===== src/rtl/boot_loader.sv =====
// -----------------------------------------------------------------------------
// boot_loader
//
// Loads a program image into instruction memory before the core is released
// from reset. The loader receives a byte stream over a valid/ready handshake
// and packs it into little-endian 32-bit words. Each finished word is written
// through a dedicated instruction-memory write port. The core is held in reset
// until the last word has been written.
//
// Parameters
//   ADDR_W     word-address width of the instruction-memory write port
//   TIMEOUT    consecutive receive cycles without an accepted byte before the
//              load aborts (must be >= 2)
//
// Ports
//   CLK        system clock, rising edge
//   RST        asynchronous active-high reset
//   start      one-cycle load request; word_count is sampled with it
//   word_count number of 32-bit words to load (1 .. 2^ADDR_W-1)
//   rx_valid   rx_data carries a byte
//   rx_data    stream byte
//   rx_ready   loader accepts a byte this cycle (RECV only)
//   we         instruction-memory write enable (one cycle per word)
//   waddr      word write address (holds its last value outside WRITE)
//   wdata      write data (holds its last value outside WRITE)
//   core_rst   reset to the core; low only while running
//   busy       load in progress
//   done       program loaded, core running
//   err        load aborted (zero count or timeout)
// -----------------------------------------------------------------------------
module boot_loader #(
   parameter int ADDR_W  = 8,
   parameter int TIMEOUT = 1024
) (
   input  logic              CLK,
   input  logic              RST,
   input  logic              start,
   input  logic [ADDR_W-1:0] word_count,
   input  logic              rx_valid,
   input  logic [7:0]        rx_data,
   output logic              rx_ready,
   output logic              we,
   output logic [ADDR_W-1:0] waddr,
   output logic [31:0]       wdata,
   output logic              core_rst,
   output logic              busy,
   output logic              done,
   output logic              err
);

   // The timer only has to count up to TIMEOUT-1, so this width never wraps.
   localparam int                 TMR_W    = $clog2(TIMEOUT + 1);
   localparam logic [TMR_W-1:0]   TMR_LAST = TMR_W'(TIMEOUT - 1);
   localparam logic [TMR_W-1:0]   TMR_ONE  = TMR_W'(1);
   localparam logic [ADDR_W-1:0]  ADDR_ONE = ADDR_W'(1);

   typedef enum logic [2:0] {
      S_IDLE  = 3'd0,
      S_RECV  = 3'd1,
      S_WRITE = 3'd2,
      S_RUN   = 3'd3,
      S_ERR   = 3'd4
   } state_e;

   state_e            state_q, state_d;
   logic [ADDR_W-1:0] count_q, count_d;
   logic [ADDR_W-1:0] idx_q,   idx_d;
   logic [ADDR_W-1:0] waddr_q, waddr_d;
   logic [1:0]        byte_q,  byte_d;
   logic [23:0]       part_q,  part_d;   // bytes 0..2 of the word being built
   logic [31:0]       wdata_q, wdata_d;
   logic [TMR_W-1:0]  timer_q, timer_d;

   logic accept_s;
   logic start_ok_s;

   assign accept_s   = (state_q == S_RECV) && rx_valid;
   assign start_ok_s = start && (word_count != {ADDR_W{1'b0}});

   // Next-state and datapath update for the load sequencer.
   always_comb begin
      state_d = state_q;
      count_d = count_q;
      idx_d   = idx_q;
      waddr_d = waddr_q;
      byte_d  = byte_q;
      part_d  = part_q;
      wdata_d = wdata_q;
      timer_d = timer_q;

      case (state_q)
         S_IDLE, S_RUN, S_ERR: begin
            if (start_ok_s) begin
               state_d = S_RECV;
               count_d = word_count;
               idx_d   = {ADDR_W{1'b0}};
               byte_d  = 2'd0;
               timer_d = {TMR_W{1'b0}};
            end else if (start) begin
               // A zero word count can never produce a bootable image.
               state_d = S_ERR;
            end else begin
               state_d = state_q;
            end
         end

         S_RECV: begin
            // An accept always wins, even on the cycle the timer expires.
            if (accept_s) begin
               timer_d = {TMR_W{1'b0}};
               case (byte_q)
                  2'd0: begin
                     part_d[7:0] = rx_data;
                     byte_d      = 2'd1;
                  end
                  2'd1: begin
                     part_d[15:8] = rx_data;
                     byte_d       = 2'd2;
                  end
                  2'd2: begin
                     part_d[23:16] = rx_data;
                     byte_d        = 2'd3;
                  end
                  default: begin
                     // Fourth byte completes the word; present it to memory.
                     wdata_d = {rx_data, part_q};
                     waddr_d = idx_q;
                     byte_d  = 2'd0;
                     state_d = S_WRITE;
                  end
               endcase
            end else if (timer_q == TMR_LAST) begin
               state_d = S_ERR;
            end else begin
               timer_d = timer_q + TMR_ONE;
            end
         end

         S_WRITE: begin
            timer_d = {TMR_W{1'b0}};
            if (idx_q == (count_q - ADDR_ONE)) begin
               state_d = S_RUN;
            end else begin
               idx_d   = idx_q + ADDR_ONE;
               state_d = S_RECV;
            end
         end

         default: begin
            state_d = S_IDLE;
         end
      endcase
   end

   // Sequencer and datapath registers; reset discards any partial word.
   always_ff @(posedge CLK or posedge RST) begin
      if (RST) begin
         state_q <= S_IDLE;
         count_q <= {ADDR_W{1'b0}};
         idx_q   <= {ADDR_W{1'b0}};
         waddr_q <= {ADDR_W{1'b0}};
         byte_q  <= 2'd0;
         part_q  <= 24'd0;
         wdata_q <= 32'd0;
         timer_q <= {TMR_W{1'b0}};
      end else begin
         state_q <= state_d;
         count_q <= count_d;
         idx_q   <= idx_d;
         waddr_q <= waddr_d;
         byte_q  <= byte_d;
         part_q  <= part_d;
         wdata_q <= wdata_d;
         timer_q <= timer_d;
      end
   end

   // Control outputs are pure decodes of the state register.
   assign rx_ready = (state_q == S_RECV);
   assign we       = (state_q == S_WRITE);
   assign busy     = (state_q == S_RECV) || (state_q == S_WRITE);
   assign done     = (state_q == S_RUN);
   assign err      = (state_q == S_ERR);
   assign core_rst = (state_q != S_RUN);
   assign waddr    = waddr_q;
   assign wdata    = wdata_q;

endmodule


===== config.mk =====
export PLATFORM = ihp-sg13g2
export DESIGN_NAME = boot_loader
export DESIGN_NICKNAME = d
export VERILOG_FILES = /design/src/rtl/boot_loader.sv
export SDC_FILE = /design/constraint.sdc
export NUM_CORES = 1
export LEC_CHECK = 0
export ABC_AREA = 0
export BUFFER_PORTS_ARGS = -buffer_cell sg13g2_buf_2
export CELL_PAD_IN_SITES_DETAIL_PLACEMENT = 0
export CELL_PAD_IN_SITES_GLOBAL_PLACEMENT = 1
export CORE_UTILIZATION = 51
export DETAILED_ROUTE_END_ITERATION = 8
export PLACE_DENSITY = 0.94
export SYNTH_ARGS = -nofsm -noshare
export SYNTH_HDL_FRONTEND = slang
export SYNTH_SLANG_ARGS = --single-unit

===== constraint.sdc =====
create_clock -name CLK -period 4 [get_ports CLK]
set_input_delay 0.6 -clock CLK [delete_from_list [all_inputs] [get_ports CLK]]
set_output_delay 0.6 -clock CLK [all_outputs]
set_load 0.03 [all_outputs]

== Word level (Yosys, flattened, before mapping) ==
Index checks and enable logic that the tools add are counted.
Word-level totals
  bits of input ports: 20
  output and inout bits: 46
  flip-flop bits (word level): 96
  logic and storage cells: 68
Cells by class
  equal/unequal tests: 16
  multiplexer cells: 18
  reductions and logical operators: 20
  $add $sub $neg: 3
  bitwise gates (word level): 1
Operator list (number)
  $mux W11: 3
  $pmux W11 S3: 1
  $reduce_and A3 Y1: 8
  $mux W8: 2
  $pmux W8 S2: 1
  $mux W3: 5
  $add A11 B1 Y11 const B: 1
  $eq A11 B10 Y1 const B: 1
  $ne A3 B3 Y1 const B: 3
  $pmux W3 S3: 1
  $add A8 B1 Y8 const B: 1
  $eq A8 B8 Y1: 1
  $reduce_bool A8 Y1: 1
  $sub A8 B1 Y8 const B: 1
  $eq A3 B2 Y1 const B: 2
  $mux W2: 3
  $pmux W2 S3: 1
  $reduce_or A3 Y1: 2
  $ne A2 B2 Y1 const B: 2
  $pmux W2 S2: 1
  $reduce_bool A2 Y1: 2
  $eq A3 B1 Y1 const B: 1
  $eq A3 B3 Y1 const B: 1
  $logic_not A3 Y1: 1
  other kinds (11): 12

== Depth between registers and ports, before layout ==
Gate-level depths: netlist (run 1).
  depth after elaboration: 5
  depth in mapped cells: 8
  depth with buffers taken out: 6

== Worst setup path before layout (run 1) ==
OpenSTA, ideal clock, no wires.
  kind: input to register
  start point: input word_count[4]
  end point: register timer_q[6]
  path buffers: 0
  arrival: 1.434 ns
  path slack: 2.449 ns
  required time: 3.883 ns
  library setup time: 0.117 ns
  stages: 6
  cells stage by stage: or4_1 o21ai_1 a221oi_1 nor2_2 a21o_1 a21o_1
On the way
  longest elaborated chain between the ends: 4
RTL lines
  from (decl): RTL line 38  | input logic [ADDR_W-1:0] word_count,
  $reduce_bool A8 Y1: RTL line 78  | assign start_ok_s = start && (word_count != {ADDR_W{1'b0}});
  $logic_and A1 B1 Y1: RTL line 78
  $ne A2 B2 Y1 (no line)
  $reduce_and A3 Y1 (no line)
  to (signal assigned): RTL line 165  | timer_q <= {TMR_W{1'b0}};
  to (signal assigned): RTL line 174  | timer_q <= timer_d;
  to (decl): RTL line 72  | logic [TMR_W-1:0] timer_q, timer_d;
No other way between the ends.
A chain may end at the register's enable or synchronous reset.

== Worst setup path after layout (run 1) ==
  start point: register state_q[0]
  end point: output busy
On the way
  longest elaborated chain between the ends: 2
  elaborated cells between the ends (all ways): 3
  classes of those cells: eq/ne: 2; reduce/logical: 1
RTL lines
  from (decl): RTL line 65  | state_e state_q, state_d;
  from (signal assigned): RTL line 167  | state_q <= state_d;
  $eq A3 B1 Y1 / $eq A3 B2 Y1 (equally long branches): RTL line 181  | assign busy = (state_q == S_RECV) || (state_q == S_WRITE);
  $logic_or A1 B1 Y1 *: RTL line 181
  to (decl): RTL line 46  | output logic busy,
Mark *: on every way between the ends. The rest lies on a longest branch, timed or not.

==> results of run 1 <==
==> power groups by stage <==
stage	sequential, mW	combinational, mW	clock [mW]
6_report	1.75	0.624	0.517
5_1_grt	1.77	0.682	0.567
4_1_cts	1.75	0.625	0.529
3_5_place_dp	1.76	0.621	0
3_3_place_gp	1.75	0.604	0
2_1_floorplan	1.77	0.452	0
==> layout make-up <==
class / count / area, sq um
Multi-Input combinational cell: 254 / 3110
Sequential cell: 96 / 4700
Clock buffer: 17 / 392
Inverter: 15 / 81.6
Timing Repair Buffer: 99 / 836
Fill cell: 772 / 6030
==> stage by stage <==
stage | worst slack (ns) | utilization (%) | cells
6_report | 2.25 | 60.2 | 481
5_1_grt | 2.14 | 60.2 | 481
4_1_cts | 2.25 | 60.2 | 481
3_5_place_dp | 2.00 | 57.6 | 464
3_3_place_gp | 2.05 | 57.6 | 464
2_1_floorplan | 1.54 | - | 381
==> cells in the final DEF (no fill, tap or decap), types with 3 or more instances in the layout <==
cell and instances:
nor2b_1 7, a22oi_1 6, or4_1 4, buf_2 65, nor2_1 19, mux2_1 70, buf_1 34, nand4_1 10
nand3b_1 11, inv_1 15, nand3_1 19, nand2b_1 3, nand2_1 24, o21ai_1 24, nor3_2 3, dfrbpq_1 96
xnor2_1 7, nor3_1 13, a21o_1 4, a21oi_1 11, buf_8 16
==> registers in the layout, indices dropped and copies added (netlist names) <==
register  flops
count_q       8
wdata        32
part_q       24
timer_q      11
waddr         8
idx_q         8
state_q       3
byte_q        2
==> final timing paths <==
path,to,slack [ns]
max,busy,2.25
min reg2reg,timer_q[10],0.28
max reg2reg,wdata[19],2.31
min,timer_q[10],0.28
max in group asynchronous,part_q[16],2.56
min in group asynchronous,wdata[6],0.58
==> metal layers <==
layer,vias up,GRT usage (%),routed length [um]
Metal1,1638,-,-
Metal2,1437,16.9,6700
Metal3,23,11.9,6290
Metal4,0,0,83
Metal5,-,0,0
==> cells by family after synthesis <==
group           Yosys count  synth area share [%]
xor+xnor                  8                  1.44
mux                      72                  16.2
simple gates            126                  14.9
compound gates           48                  5.90
flops                    96                  58.2
buf+inv                  31                  3.39
==> worst max-delay path, stage by stage, from the launching register on <==
cell and delay (ns):
dfrbpq_1 0.23, inv_1 0.10, nand3_1 0.25, nand2b_1 0.10
buf_2 0.13
==> impl_metrics.csv, run 1 <==
group,metric,value,unit
cts,postCtsSetupRepairBufs,0,
logic_synthesis,synth_cells,381,
setup_path,rr_worst_depth,6,
placed_design,hpwl,10.1,mm
finish,diodes,0,
sta,finalMaxSlewViolations,0,
die,dieArea,25900,sq um
sta,rsz0062_at_grt,"false",
route,drt-initial-drc-count,136,
die,io_pins,66,
pwr,p_leak,431,nW
logic_synthesis,yosysMostFrequentCell,"dfrbpq_1",
global_route,grt_max_degree,17,
logic_synthesis,yosys_warnings,1,
setup_path,crit_type,"register to output pin",
pwr,p_sw,0.670,mW
sta,whs,0.276,ns
finish,final_nets,503,
die,die_h,161,um
pwr,clockPowerShare,17.9,%
placed_design,place.gp.congestion,0.503,
finish,drive_gt1_share,19.5,%
setup_path,cp_data_required_time,3.40,ns
global_route,grt_pass1_vias,3321,
route,vias_per_cell,6.44,
pwr,power_density,317,nW/um^2
sta,worstMarginPinSlew,0.413,ns
status,violations,"fanout limit",
logic_synthesis,synth_top_flop_cell,"dfrbpq_1",
logic_synthesis,synth_cell_types,34,
logic_synthesis,yosys-top-cells-count,"dfrbpq_1, mux2_1, nand2_1, o21ai_1",
setup_path,critPathArrivalTime,1.15,ns
pwr,pwr-share-seq,60.5,%
global_route,grt.total_usage,7.07,%
cts,cts_root_buffer,"buf_4",
route,drtAntennaViolNets,0,
sta,fmax,572,MHz
finish,design_area,9120,sq um
pwr,power,2.89,mW
die,initial_core_util,53.3,%
cts,cts_tree,"done",
global_route,grt_pass1_wl,21.2,mm
logic_synthesis,synth_top_area_share,58.2,%
worst_hold_path,min_from,"timer_q[10]",
placed_design,placed_area,8730,sq um
sta,setup_violations,0,
die,tap_cells,0,
cts,htreeDepth,4,
sta,skew,0.00440,ns
cts,clock-sinks,96,
cts,cts_hold_buffers,0,
logic_synthesis,synth_area_per_cell,21.2,sq um
logic_synthesis,synth_area,8080,sq um
sta,fin_crit,1.75,ns
die,die_w,161,um
route,vias,3098,
route,drc_errors,0,
worst_hold_path,min_path_type,"register to register",
logic_synthesis,synth_nets,401,
pwr,pwr-share-comb,21.6,%
sta,drv_fanout,1,
cts,clock_latency,0.33,ns
setup_path,startpoint,"state_q[0]",
pwr,p_int,2.22,mW
setup_path,setup.worst_path.start_class,"register",
worst_hold_path,whs_path_depth,1,
route,wire_per_inst,27.2,um
setup_path,crit_fanout,7,
sta,final-hold-violation-count,0,
die,core_region_area,15200,sq um
global_route,overflow,0,
cts,cts_buffers,17,
setup_path,reg2reg_from,"state_q[0]",
sta,period_share,43.7,%
logic_synthesis,netlist_top_cells_area,"dfrbpq_1, mux2_1, o21ai_1, nand2_1, nand3_1",
pwr,irDropWorstVdd,7120,uV
die,rows,32,
setup_path,critPathCaptureType,"output pin",
logic_synthesis,yosys.area.top_type,"dfrbpq_1",
cts,postCtsResizedCells,0,
route,wirelength,13.1,mm
sta,slew_headroom,83.5,%
global_route,antenna_found_initial,0,
logic_synthesis,synth-seq-cells,96,
route,first_pass_iters,4,
pwr,switching_share,23.2,%
placed_design,numPortBuffers,65,
logic_synthesis,ys_seq_area_share,58.2,%
status,status,"finished with violations",
finish,area_growth,12.8,%
flow_run,cap_violations,0,
sta,fin_setup_tns,0,ns
cts,clk_path_buf_depth,2,
cts,path_clk_slew,0.03,ns
No activity file was read; power rests on OpenSTA's default activity.
==> run 2: changes to the inputs <==
Settings changed: CORE_UTILIZATION 51 to 43, PLACE_DENSITY 0.94 to 0.85.
Clock period 4 ns to 1.4 ns, I/O delays scaled along.
==> run 2 against run 1 <==
The flow still finishes with violations (fanout limit). Register-to-register slack got worse by 2.2 ns. Largest power group unchanged. Critical endpoint is now idx_q[5]. Utilization fell by 8.4 points. Clock skew about the same. Global-route usage is 0.76 points lower. Clock power rose to 2.9 times the previous value. Flip-flop and latch count stayed put. Sequential share of layout area shrank 1.3 points. Sequential power grew to 2.8 times the previous value. Final cell count increased by 4.2%. Die area rose by 14%. Non-clock buffer count rose by 20.
==> impl_metrics.csv, run 2 (synthesis results as in run 1) <==
group,metric,value,unit
status,status,"finished with violations",
status,violations,"fanout limit",
die,tap_cells,0,
sta,whs,0.0776,ns
finish,final_nets,523,
die,io_pins,66,
setup_path,critPathArrivalTime,1.52,ns
placed_design,placed_area,8930,sq um
finish,largest_reg_flops,32,
finish,diodes,0,
cts,cts_buffers,17,
route,drtAntennaViolNets,0,
die,dieArea,29600,sq um
die,die_h,172,um
cts,clk_path_buf_depth,2,
finish,drive_gt1_share,23.8,%
route,wire_per_inst,27.1,um
cts,htreeDepth,4,
sta,fin_crit,1.32,ns
pwr,p_leak,600,nW
sta,rsz0062_at_grt,"true",
setup_path,setup.worst_path.start_class,"register",
placed_design,numPortBuffers,65,
route,first_pass_iters,4,
sta,period_share,94.6,%
cts,cts_tree,"done",
finish,mostFrequentLayoutCell,"dfrbpq_1",
cts,path_clk_slew,0.03,ns
setup_path,cp_data_required_time,1.59,ns
placed_design,dp_slack,0.0332,ns
pwr,irDropWorstVdd,6490,uV
finish,area_growth,16.0,%
die,die_w,172,um
sta,fin_setup_tns,0,ns
worst_hold_path,min_path_type,"input pin to register",
sta,finalMaxSlewViolations,0,
cts,cts_root_buffer,"buf_4",
pwr,power_density,893,nW/um^2
sta,drv_fanout,1,
global_route,grt_pass1_wl,21.4,mm
route,wirelength,13.6,mm
pwr,power,8.37,mW
setup_path,critPathCaptureType,"register",
global_route,overflow,0,
route,vias,3150,
cts,clock-sinks,96,
sta,fmax,755,MHz
finish,design_area,9370,sq um
route,drt-initial-drc-count,160,
global_route,grt_pass1_vias,3299,
die,core_region_area,18100,sq um
die,initial_core_util,44.7,%
global_route,antenna_found_initial,0,
sta,final-hold-violation-count,0,
sta,worstMarginPinSlew,0.317,ns
global_route,grt.total_usage,6.31,%
placed_design,place.gp.congestion,0.499,
sta,slew_headroom,87.4,%
sta,setup_violations,0,
route,vias_per_cell,6.29,
setup_path,crit_type,"register to register",
sta,finalWorstSetupSlack,0.0756,ns
finish,n_fill_cell,1003,
sta,skew,0.00481,ns
route,drc_errors,0,
placed_design,hpwl,10.5,mm
finish,layout_common_cells,"dfrbpq_1, buf_2, mux2_1, buf_1",
cts,clock_latency,0.33,ns
setup_path,crit_fanout,8,
global_route,grt_max_degree,17,
die,rows,35,
flow_run,cap_violations,0,
## run 2: area by class of cell
type | count | area, sq um | share of cell area (%)
Clock buffer | 17 | 392 | 4.18
Timing Repair Buffer | 119 | 1070 | 11.4
Inverter | 15 | 83.5 | 0.890
Multi-Input combinational cell | 254 | 3120 | 33.3
Sequential cell | 96 | 4710 | 50.3
## run 2: worst paths after layout
| kind | startpoint | endpoint | slack [ns] | depth (start not counted) |
|---|---|---|---|---|
| max | idx_q[3] | idx_q[5] | 0.08 | 6 |
| min | word_count[6] | count_q[6] | 0.08 | 2 |
| max reg2reg | idx_q[3] | idx_q[5] | 0.08 | 6 |
| min reg2reg | timer_q[10] | timer_q[10] | 0.28 | 1 |
| max in group asynchronous | RST | waddr[4] | 0.83 | 4 |
| min in group asynchronous | RST | wdata[7] | 0.15 | 2 |
## run 2: where the power goes
part | internal (mW) | total (mW) | switching, mW
clock network | 0.860 | 1.51 | 0.646
logic | 0.905 | 1.89 | 0.988
registers | 4.67 | 4.97 | 0.301
total | 6.44 | 8.37 | 1.94
## run 2: timing repair
| item | 4_1_cts | 5_1_grt |
|---|---|---|
| pin swaps | 1 | 6 |
| gates resized for setup | 1 | 9 |
| setup buffers | 1 | 3 |
| hold buffers | 0 | 0 |
| endpoints found under the setup margin | 2 | 10 |
## run 2: worst max-delay path, stage by stage, from the launching register on
cell	delay, ns
dfrbpq_1	0.21
xor2_1	0.13
nor4_1	0.20
a21oi_2	0.08
or4_2	0.34
o21ai_1	0.13
nand4_1	0.10
## run 2: stage by stage
| stage | utilization, % | instances |
|---|---|---|
| global placement | 49.3 | 480 |
| global route | 51.8 | 501 |
| floorplan | - | 381 |
| CTS | 51.5 | 498 |
| detailed placement | 49.3 | 480 |
| finish | 51.8 | 501 |
## run 2: per-layer routing
| layer | global-route usage (%) | routed length, um | vias to the layer above |
|---|---|---|---|
| Metal3 | 10.9 | 6490 | 45 |
| Metal5 | 0 | 14 | - |
| Metal2 | 14.8 | 6980 | 1415 |
| Metal1 | - | - | 1686 |
| Metal4 | 0 | 100 | 4 |
==> run 3: changes to the inputs <==
Settings changed: SETUP_SLACK_MARGIN set to 0.15, SKIP_LAST_GASP set to 1.
==> run 3 against run 2 <==
The run still ends with fanout limit unresolved. Routed wire length grew 3.1%. Register-to-register slack better by 0.02 ns. Combinational power rose by 12%. Non-clock buffer count increased by 30. Die area did not move. Fmax rose by 1.7%.
==> impl_metrics.csv, run 3 (synthesis results as in run 1) <==
group,metric,value,unit
status,status,"finished with violations",
status,violations,"fanout limit",
route,wl_metal4,156,um
cts,clk_path_buf_depth,2,
route,route.metal3.wl,6.65,mm
global_route,grt_use_metal2,15.6,%
sta,finalMaxSlewViolations,0,
route,vias_per_cell,6.21,
pwr,switching_share,23.5,%
placed_design,hpwl,10.2,mm
sta,fin_setup_tns,0,ns
cts,cts_root_buffer,"buf_4",
placed_design,dp_slack,0.0471,ns
pwr,irDropWorstVdd,8340,uV
pwr,pwr-share-comb,24.6,%
placed_design,post-place-cells,482,
sta,period_share,93.0,%
cts,clock_latency,0.33,ns
die,core_region_area,18100,sq um
global_route,metal3_usage,10.7,%
die,die_w,172,um
sta,worstMarginPinSlew,0.273,ns
sta,finalWorstSetupSlack,0.0977,ns
die,dieArea,29600,sq um
pwr,pwr-share-seq,57.9,%
global_route,grt.total_usage,6.45,%
finish,mostFrequentLayoutCell,"dfrbpq_1",
route,drt-initial-drc-count,145,
placed_design,placed_area,8910,sq um
global_route,antenna_found_initial,0,
global_route,grt_max_degree,17,
sta,slew_headroom,89.1,%
placed_design,numPortBuffers,65,
cts,cts_buffers,17,
global_route,overflow,0,
finish,utilization,53.7,%
setup_path,cp_data_required_time,1.60,ns
worst_hold_path,min_path_type,"input pin to register",
finish,diodes,0,
sta,whs,0.0753,ns
finish,stdcell_count,531,
die,tap_cells,0,
finish,area_growth,20.2,%
route,wl_metal2,7.21,mm
sta,fmax,768,MHz
route,vias,3300,
route,drtAntennaViolNets,0,
route,first_pass_iters,6,
pwr,p_leak,590,nW
pwr,power,8.62,mW
setup_path,crit_type,"register to register",
pwr,clockPowerShare,17.5,%
finish,final_nets,553,
sta,drv_fanout,1,
cts,cts_hold_buffers,0,
finish,largest_reg_flops,32,
finish,layout_common_cells,"dfrbpq_1, buf_2, mux2_1, buf_1, o21ai_1",
global_route,busiest_layer,"Metal2",
sta,final-hold-violation-count,0,
cts,clock-sinks,96,
cts,htreeDepth,4,
setup_path,setup.worst_path.start_class,"register",
pwr,power_density,887,nW/um^2
global_route,metal4_usage,0,%
setup_path,r2r_slack,0.1,ns
finish,design_area,9720,sq um
die,initial_core_util,44.7,%
cts,cts_tree,"done",
setup_path,crit_fanout,8,
global_route,grt_pass1_wl,21.8,mm
global_route,grt_pass1_vias,3394,
route,drc_errors,0,
route,wirelength,14.0,mm
die,rows,35,
route,wire_per_inst,26.4,um
flow_run,cap_violations,0,
pwr,p_sw,2.03,mW
sta,fin_crit,1.30,ns
finish,drive_gt1_share,26.9,%
die,die_h,172,um
cts,path_clk_slew,0.04,ns
die,io_pins,66,
sta,rsz0062_at_grt,"true",
setup_path,critPathArrivalTime,1.50,ns
sta,setup_violations,0,
placed_design,place.gp.congestion,0.503,
pwr,p_int,6.59,mW
setup_path,critPathCaptureType,"register",
sta,skew,0.00411,ns
-- run 3: path summary, 6_finish.rpt --
kind / startpoint / end / cells past startpoint
min in group asynchronous: RST / wdata[27] / 2
hold / removal: word_count[6] / count_q[6] / 2
setup reg to reg: count_q[1] / idx_q[5] / 7
setup / recovery: count_q[1] / idx_q[5] / 7
hold reg to reg: waddr[6] / waddr[6] / 2
max in group asynchronous: RST / waddr[3] / 4
-- run 3: area by class of cell --
class / count / area, sq um
multi-input cells: 254 / 3160
fillers: 967 / 8380
flip-flops and latches: 96 / 4720
inverters: 15 / 92.5
repair buffers: 149 / 1350
clock buffers: 17 / 392
-- run 3: worst max-delay path: stages, from the launching register on --
cell      delay (ns)
dfrbpq_2        0.19
or4_1           0.25
xnor2_1         0.10
nand2_2         0.06
or4_1           0.24
buf_8           0.10
o21ai_1         0.12
nand4_1         0.12
-- run 3: power groups by stage --
| stage | clock (mW) | combinational (mW) | sequential (mW) |
|---|---|---|---|
| 2_1_floorplan | 0 | 1.29 | 5.03 |
| 3_3_place_gp | 0 | 1.78 | 4.99 |
| 3_5_place_dp | 0 | 1.81 | 5.01 |
| 4_1_cts | 1.54 | 1.93 | 4.98 |
| 5_1_grt | 1.64 | 2.29 | 5.05 |
| 6_report | 1.51 | 2.12 | 4.99 |
-- run 3: routing by layer --
layer,vias to the layer above,part of all wire [%]
Metal4,0,1.1
Metal3,41,47
Metal2,1523,51
Metal5,-,0
Metal1,1736,-
-- run 3: repair_timing --
| item | CTS | global route |
|---|---|---|
| pin swaps | 12 | 17 |
| setup endpoints to repair | 48 | 76 |
| setup buffers | 14 | 18 |
| hold endpoints to repair | 0 | 0 |
| gates resized for setup | 14 | 26 |
